[src/rtl/ddc_mux_sp_multich.sv]
// Demultiplexes a channel-tagged serial sample stream into per-channel FIFOs.
// When every channel has a sample, it emits one aligned vector; optional `DDC_MUX_SP_OVF_CNT_EN adds ovf_cnt.
module ddc_mux_sp_multich #(
   parameter int unsigned DATA_W     = 24,
   parameter int unsigned NUM_CH     = 2,
   parameter int unsigned CHIDX_W    = 4,
   parameter int unsigned FIFO_DEPTH = 4
) (
   input  logic                     CLK,
   input  logic                     nRST,
   input  logic [DATA_W-1:0]        in_data,
   input  logic                     in_valid,
   input  logic [CHIDX_W-1:0]       in_chidx,
   output logic [NUM_CH*DATA_W-1:0] out_data,
   output logic                     out_valid,
   input  logic                     out_ready,
   output logic [NUM_CH-1:0]        ovf_flag,
   output logic                     idx_err,
   input  logic                     clr_err
`ifdef DDC_MUX_SP_OVF_CNT_EN
   ,
   output logic [15:0]              ovf_cnt
`endif
);
   localparam int unsigned AW = $clog2(FIFO_DEPTH);
   localparam int unsigned PW = AW + 1;

   logic [FIFO_DEPTH-1:0][DATA_W-1:0] mem_q [NUM_CH];
   logic [FIFO_DEPTH-1:0][DATA_W-1:0] mem_d [NUM_CH];
   logic [PW-1:0]                     wr_ptr_q [NUM_CH];
   logic [PW-1:0]                     wr_ptr_d [NUM_CH];
   logic [PW-1:0]                     rd_ptr_q [NUM_CH];
   logic [PW-1:0]                     rd_ptr_d [NUM_CH];
   logic [NUM_CH*DATA_W-1:0]          out_data_q, out_data_d;
   logic                              out_valid_q, out_valid_d;
   logic [NUM_CH-1:0]                 ovf_q, ovf_d;
   logic                              idx_q, idx_d;
   logic [NUM_CH-1:0]                 empty, full, sel;
   logic                              idx_bad, pop;

   always_comb begin
      for (int k = 0; k < NUM_CH; k++) begin
         empty[k] = (wr_ptr_q[k] == rd_ptr_q[k]);
         full[k]  = (wr_ptr_q[k][AW] != rd_ptr_q[k][AW]) &&
                    (wr_ptr_q[k][AW-1:0] == rd_ptr_q[k][AW-1:0]);
         sel[k]   = in_valid && (32'(in_chidx) == k);
      end
   end

   assign idx_bad = in_valid && (32'(in_chidx) >= NUM_CH);
   assign pop     = ~|empty && (!out_valid_q || out_ready);

   always_comb begin
      mem_d       = mem_q;
      wr_ptr_d    = wr_ptr_q;
      rd_ptr_d    = rd_ptr_q;
      out_data_d  = out_data_q;
      out_valid_d = out_valid_q;
      // A new error in the clear cycle wins over clr_err.
      ovf_d       = clr_err ? '0 : ovf_q;
      idx_d       = (clr_err ? 1'b0 : idx_q) | idx_bad;
      for (int k = 0; k < NUM_CH; k++) begin
         if (sel[k]) begin
            // A full FIFO that pops this cycle frees a slot for the incoming sample.
            if (!full[k] || pop) begin
               mem_d[k][wr_ptr_q[k][AW-1:0]] = in_data;
               wr_ptr_d[k] = wr_ptr_q[k] + PW'(1);
            end else begin
               ovf_d[k] = 1'b1;
            end
         end
         if (pop) begin
            rd_ptr_d[k] = rd_ptr_q[k] + PW'(1);
            out_data_d[k*DATA_W +: DATA_W] = mem_q[k][rd_ptr_q[k][AW-1:0]];
         end
      end
      if (pop) begin
         out_valid_d = 1'b1;
      end else if (out_ready) begin
         out_valid_d = 1'b0;
      end
   end

   always_ff @(posedge CLK or negedge nRST) begin
      if (!nRST) begin
         for (int k = 0; k < NUM_CH; k++) begin
            wr_ptr_q[k] <= '0;
            rd_ptr_q[k] <= '0;
         end
         out_data_q  <= '0;
         out_valid_q <= 1'b0;
         ovf_q       <= '0;
         idx_q       <= 1'b0;
      end else begin
         wr_ptr_q    <= wr_ptr_d;
         rd_ptr_q    <= rd_ptr_d;
         out_data_q  <= out_data_d;
         out_valid_q <= out_valid_d;
         ovf_q       <= ovf_d;
         idx_q       <= idx_d;
      end
   end

   // Storage needs no reset; only entries between the pointers are ever read.
   always_ff @(posedge CLK) begin
      mem_q <= mem_d;
   end

   assign out_data  = out_data_q;
   assign out_valid = out_valid_q;
   assign ovf_flag  = ovf_q;
   assign idx_err   = idx_q;

`ifdef DDC_MUX_SP_OVF_CNT_EN
   logic [15:0] cnt_q, cnt_d;
   logic        drop;

   always_comb begin
      drop  = idx_bad || |(sel & full & ~{NUM_CH{pop}});
      cnt_d = clr_err ? 16'h0000 : cnt_q;
      if (drop && (cnt_d != 16'hFFFF)) begin
         cnt_d = cnt_d + 16'h0001;
      end
   end

   always_ff @(posedge CLK or negedge nRST) begin
      if (!nRST) begin
         cnt_q <= 16'h0000;
      end else begin
         cnt_q <= cnt_d;
      end
   end

   assign ovf_cnt = cnt_q;
`endif

endmodule

[config.mk]
export PLATFORM = ihp-sg13g2
export DESIGN_NAME = ddc_mux_sp_multich
export DESIGN_NICKNAME = d
export VERILOG_FILES = /design/src/rtl/ddc_mux_sp_multich.sv
export SDC_FILE = /design/constraint.sdc
export NUM_CORES = 1
export LEC_CHECK = 0
export BUFFER_PORTS_ARGS = -buffer_cell sg13g2_buf_2
export CAP_MARGIN = 20
export CELL_PAD_IN_SITES_DETAIL_PLACEMENT = 0
export CELL_PAD_IN_SITES_GLOBAL_PLACEMENT = 1
export CORE_ASPECT_RATIO = 1.1
export CORE_UTILIZATION = 47
export CTS_CLUSTER_SIZE = 5
export DETAILED_ROUTE_END_ITERATION = 16
export GPL_TIMING_DRIVEN = 0
export PLACE_DENSITY_LB_ADDON = 0.1
export SLEW_MARGIN = 20
export SYNTH_ARGS = -nofsm -noshare
export SYNTH_HDL_FRONTEND = slang
export SYNTH_SLANG_ARGS = --single-unit
[constraint.sdc]
create_clock -name CLK -period 1.2 [get_ports CLK]
set_input_delay 0.24 -clock CLK [delete_from_list [all_inputs] [get_ports CLK]]
set_output_delay 0.24 -clock CLK [all_outputs]
set_load 0.01 [all_outputs]
Word-level counts from Yosys, hierarchy flattened
Cells that the tools add are included.
{ "totals": {"latchBits": 0, "ff_bits": 256, "ram_bits": 0, "mem_bits_ro": 0, "mem_count": 0, "inputBits": 33} }
{ "op_classes": {"mul": 0, "magnitude_cmp": 7, "n_reduce_logical": 20, "n_bitwise": 1, "div_mod_pow": 0, "eq_ne": 7, "muxes": 18, "add_sub_neg": 4, "n_shift": 0} }
{ "op_table": {"columns": ["op", "n"], "rows": [
  ["$bwmux W96", 2],
  ["$bmux W24 S2", 2],
  ["$demux W24 S2", 2],
  ["$mux W24", 4],
  ["$add A3 B1 Y3 const B", 4],
  ["$lt A2 B3 Y1 const B", 4],
  ["$logic_and A1 B1 Y1", 8],
  ["$mux W1", 7],
  ["$eq A3 B3 Y1", 2],
  ["$eq A2 B2 Y1", 2],
  ["$eq A4 B1 Y1 const B", 1],
  ["$ge A2 B1 Y1 const B", 2],
  ["$ge A4 B2 Y1 const B", 1],
  ["$logic_not A1 Y1", 4],
  ["$logic_not A4 Y1", 1],
  ["$reduce_and A2 Y1", 2],
  ["$logic_or A1 B1 Y1", 3],
  ["$mux W2", 1],
  ["$ne A1 B1 Y1", 2],
  ["$reduce_bool A2 Y1", 1],
  ["$reduce_or A2 Y1", 1],
  ["$or A1 B1 Y1", 1]
]} }

Logic depth before layout (Yosys ltp)
{ "logic_depth": {"word_depth": 7, "depth_mapped": 8, "mapped_depth_nobuf": 5} }

Least setup slack after synthesis
Ideal clock, no wire load.
{ "synth_timing": {"kind": "input-to-reg", "from": "in in_chidx[1]", "to": "reg mem_q[182] in the netlist's numbering", "setup_ns": 0.122, "arrival_ns": 1.091, "setup_slack_ns": -0.013, "path_stages": 7, "n_path_buf": 3, "path_cell_list": "nor3_2 -> nand3b_1 -> buf_1 -> nor4_2 -> buf_8 -> buf_16 -> mux2_1"} }
{ "synth_between": {"elab_chain_cells": 3} }
{ "synth_lines": {"columns": ["item", "line_no", "rtl"], "rows": [
  ["start: declaration", "13", "input logic [CHIDX_W-1:0] in_chidx,"],
  ["$logic_not A4 Y1", "46", "sel[k] = in_valid && (32'(in_chidx) == k);"],
  ["$logic_and A1 B1 Y1", "46", null],
  ["$reduce_and A2 Y1 (no source line)", null, null],
  ["end signal: assignment", "106", "mem_q <= mem_d;"],
  ["end: declaration", "28", "logic [FIFO_DEPTH-1:0][DATA_W-1:0] mem_q [NUM_CH];"]
]} }
No other way between the ends.
A chain may end at the register's enable or synchronous reset.

Final worst setup path
{ "layout_timing": {"from": "reg rd_ptr_q[4] in the netlist's numbering", "to": "reg mem_q[110] in the netlist's numbering"} }
{ "layout_between": {"elab_chain_cells": 6} }
{ "layout_lines": {"columns": ["item", "line_no", "rtl"], "rows": [
  ["start: declaration", "32", "logic [PW-1:0] rd_ptr_q [NUM_CH];"],
  ["start signal: assignment", "96", "rd_ptr_q <= rd_ptr_d;"],
  ["$eq A3 B3 Y1", "43", "empty[k] = (wr_ptr_q[k] == rd_ptr_q[k]);"],
  ["$reduce_or A2 Y1", "51", "assign pop = ~|empty && (!out_valid_q || out_ready);"],
  ["$logic_not A1 Y1", "51", null],
  ["$logic_and A1 B1 Y1", "51", null],
  ["$logic_or A1 B1 Y1 *", "65", "if (!full[k] || pop) begin"],
  ["$reduce_and A2 Y1 (no source line) *", null, null]
]} }
Mark *: on every way between the ends. The rest lies on a longest branch, timed or not.

==> PnR_summary.wiki <==
{| class="wikitable"
! Metric !! Value
|-
| Run status || complete, but fails checks
|-
| Failing checks || setup timing
|-
| Sw Pwr || 7.570 mW
|-
| Final HPWL DP || 28140 um
|-
| Post-layout worst setup margin || -160.1 ps
|-
| Worst reg2reg startpoint || rd_ptr_q[4]
|-
| Max Clock Skew || 13.11 ps
|-
| Area grow syn2layout || 36.70%
|-
| Average wire length per cell after detail routing || 35.75 um
|-
| Via Count || 6418
|-
| Share of Yosys cell area claimed by the top area cell type || 60.18%
|-
| Critical path type || flip-flop to flip-flop
|-
| Category of the worst setup path launch point || flip-flop
|-
| Classification of the worst-slack hold path || input port to flip-flop
|-
| Max-fanout violation count || 0
|-
| Library cell contributing the largest single delay on the critical path || sg13g2_dfrbpq_2
|-
| Sw Ratio || 19.85%
|-
| Wire length of the first global-routing pass || 58940 um
|-
| Share of cells above drive strength 1 || 23.56%
|-
| Total detailed-routing wirelength || 39620 um
|-
| First drt pass iteration count || 4
|-
| Final number of max-transition violations || 0
|-
| Largest net degree at the start of global routing || 9
|-
| Endpoint arrival time on the critical path || 1560 ps
|-
| Full die area || 60320 sq um
|-
| Top post-synthesis cells by area || sg13g2_dfrbpq_1 60%, sg13g2_mux2_1 21%, sg13g2_mux4_1 8.8%, sg13g2_buf_16 3.9%, sg13g2_buf_1 1.2%
|-
| Flop pwr share || 43.9%
|-
| Fraction of power consumed by the clock network || 27.0%
|-
| ANT nets after route || 0
|-
| Number of cells in the design after placement || 968
|-
| Worst hold path stage count || 2
|-
| Clk root buf || sg13g2_buf_8
|-
| Count of final setup violators || 245
|-
| Die extent in y || 255.8 um
|-
| CTS Hold Bufs || 0
|-
| Internal power || 30.57 mW
|-
| Effective utilization at floorplan || 47.49%
|-
| Overflow left after global routing || 0
|-
| Power consumption || 38.15 mW
|-
| Cell row count || 58
|-
| Final hold vios || 0
|-
| # fillers || 1876
|-
| Number of clock sinks || 256
|-
| Leading cell types by count after synthesis || 256 x sg13g2_dfrbpq_1, 240 x sg13g2_mux2_1, 48 x sg13g2_mux4_1
|-
| Total power density per cell area || 1339 nW/um^2
|-
| Routed Metal2 length || 22290 um
|-
| Final routed DRC violation total || 0
|-
| Sum of negative setup slack || -25220 ps
|-
| Clock H-tree levels || 3
|-
| Mean post-synth cell area || 30.96 sq um
|-
| Overall routing resource usage || 8.721%
|-
| Placeable core region || 43880 sq um
|-
| Crit-path max FO || 8
|-
| Num ports || 85
|-
| Period utilization || 113.3%
|-
| GPL Wtd Cong || 0.4793
|-
| Setup repair after global routing missed its margin || true
|-
| Clock tree buffer depth || 3
|-
| #FFs+latches synth || 256
|-
| Post-layout instance count excluding filler cells || 1108
|-
| Most numerous cell in the Yosys netlist || sg13g2_dfrbpq_1
|-
| Number of buffers inserted during clock tree synthesis || 61
|-
| Initial antenna violation count || 0
|-
| Overall die width || 235.8 um
|-
| Amount of wire on Metal4 after detailed routing || 342 um
|-
| Hold-critical path endpoint || ovf_flag[0]
|-
| Cell taking the most area after synthesis || sg13g2_dfrbpq_1
|-
| Critical path, cell by cell || xnor2_1 -> buf_1 -> nand3_1 -> a21oi_2 -> nor4_2 -> buf_8 -> buf_16 -> buf_16 -> mux2_1
|-
| Tap cells || 0
|-
| Terminus of the critical flop-to-flop path || mem_q[110]
|-
| Routed via count divided by cell count || 5.792
|-
| Number of standard cells after synthesis || 673
|-
| Synth unique cells || 23
|-
| Static leakage || 1271 nW
|-
| Slew at the pin closest to its max-slew limit || 282.5 ps
|-
| Metal2 layer usage reported by global route || 22.10%
|-
| Cell depth of the worst flop-to-flop path || 9
|-
| Clock latency of the later-clocked register in the worst-skew pair || 330 ps
|-
| Metal3 Routed Length || 16990 um
|-
| TritonCTS clock tree || done
|-
| Count of routing violations after the opening detailed-route iteration || 256
|-
| Worst stage delay on the critical path || 200 ps
|-
| Data required, critical path || 1400 ps
|-
| Register-to-register setup slack || -160 ps
|-
| Metal4 demand-to-capacity share in global routing || 0.007159%
|-
| Peak supply drop || 0.02374 V
|-
| Net total in the final layout || 1137
|-
| Count of antenna diodes in the layout || 0
|-
| Reg clk slew, reported paths || 20 ps
|-
| Input/output buffers || 60
|-
| Hold slack final || 77.81 ps
|-
| Most prevalent standard cell on the critical path || sg13g2_buf_16
|-
| Max frequency || 0.7352 GHz
|-
| Worst relative slew slack || 88.73%
|-
| MaxCap Viol Count || 0
|-
| Number of warnings issued by yosys || 1
|-
| Combinational Power Share || 29.1%
|-
| Main synth FF type || sg13g2_dfrbpq_1
|-
| Busiest metal layer after global routing || Metal2
|-
| Post-route minimum period || 1360 ps
|-
| Utilization of the core after routing || 64.91%
|-
| CP endpoint kind || flip-flop
|-
| Seq/Total Area, Yosys || 60.18%
|-
| Worst hold path startpoint || clr_err
|-
| Total standard cell area after synthesis || 20840 sq um
|-
| Metal3 track demand over resource || 13.57%
|-
| Via count of the first global-routing pass || 7269
|}
-- cell type report --
cell class                 instances  area, sq um  share of cell area (%)
sequential                       256        12560                   44.10
timing repair buffer             186         3578                   12.56
inverter                           6        32.66                  0.1146
clock inverter                     1        5.443                 0.01911
buffer                            59         1227                   4.306
multi-input combinational        342         6911                   24.26
clock buffer                      66         2776                   9.745
tie                              192         1393                   4.892
-- cells in the final DEF, fill, tap and decap left out, types with 8 or more instances in the layout --
| cell type | count |
|---|---|
| sg13g2_buf_8 | 45 |
| sg13g2_dfrbpq_1 | 244 |
| sg13g2_dfrbpq_2 | 12 |
| sg13g2_xnor2_1 | 13 |
| sg13g2_buf_1 | 75 |
| sg13g2_buf_2 | 69 |
| sg13g2_nor4_2 | 8 |
| sg13g2_mux2_1 | 240 |
| sg13g2_tiehi | 192 |
| sg13g2_buf_16 | 116 |
| sg13g2_mux4_1 | 48 |
-- flip-flops by register name, indices dropped and copies added, names as in the netlist --
name,count
mem_q,192
out_data,48
rd_ptr_q,6
wr_ptr_q,6
ovf_flag,2
idx_err,1
out_valid,1
-- power by group through the flow --
stage | Combinational [mW] | Clock, mW | Sequential [mW]
floorplan | 5.94 | 0 | 16.5
global placement | 7.51 | 0 | 16.6
detailed placement | 7.93 | 0 | 16.8
CTS | 10.9 | 10.4 | 16.7
global route | 11.7 | 10.7 | 17.0
finish | 11.1 | 10.3 | 16.7
-- how the worst max path moves through the flow --
stage,end,depth (start not counted),slack (ps),startpoint
floorplan,mem_q[182],8,7,rd_ptr_q[0]
global placement,out_data[15],1,-270,nRST
detailed placement,mem_q[160],10,-980,rd_ptr_q[0]
CTS,mem_q[130],10,-240,rd_ptr_q[1]
global route,mem_q[161],9,-240,rd_ptr_q[4]
finish,mem_q[110],9,-160,rd_ptr_q[4]
-- routing by layer --
| metal | part of all wire (%) | vias to the layer above |
|---|---|---|
| Metal1 | - | 3402 |
| Metal2 | 56 | 2980 |
| Metal3 | 43 | 36 |
| Metal4 | 0.86 | 0 |
| Metal5 | 0 | - |
-- through the flow --
step           setup slack, ps  area (sq um)
3_3_place_gp            -269.5         22770
4_1_cts                 -243.2         28240
3_5_place_dp            -981.0         23090
5_1_grt                 -236.8         28490
6_report                -160.1         28490
2_1_floorplan            6.819         22230
-- worst max-delay path: cells and delay by family, from the launching register on --
kind / cells / cell delay, ps
AOI/OAI and AO/OA: 1 / 180
muxes: 1 / 140
xor gates and xnor gates: 1 / 130
DFF: 1 / 200
buffers and inverters: 4 / 370
and+or+nand+nor: 2 / 210
-- kinds of logic (layout without fill, tap and decap cells) --
family	count (synthesis)	count (layout)	synth area share [%]
compound gates	5	5	0.2699
other cells	1	192	0.03483
flops	256	256	60.18
xor+xnor	18	18	1.254
buf+inv	74	318	6.652
mux	288	288	29.67
simple gates	31	31	1.933
-- what timing repair did --
item	4_1_cts	5_1_grt
setup buffers	75	30
gates resized for setup	192	57
setup endpoints to repair	255	263
pin swaps	13	19
Power figures use the tool's default switching activity.
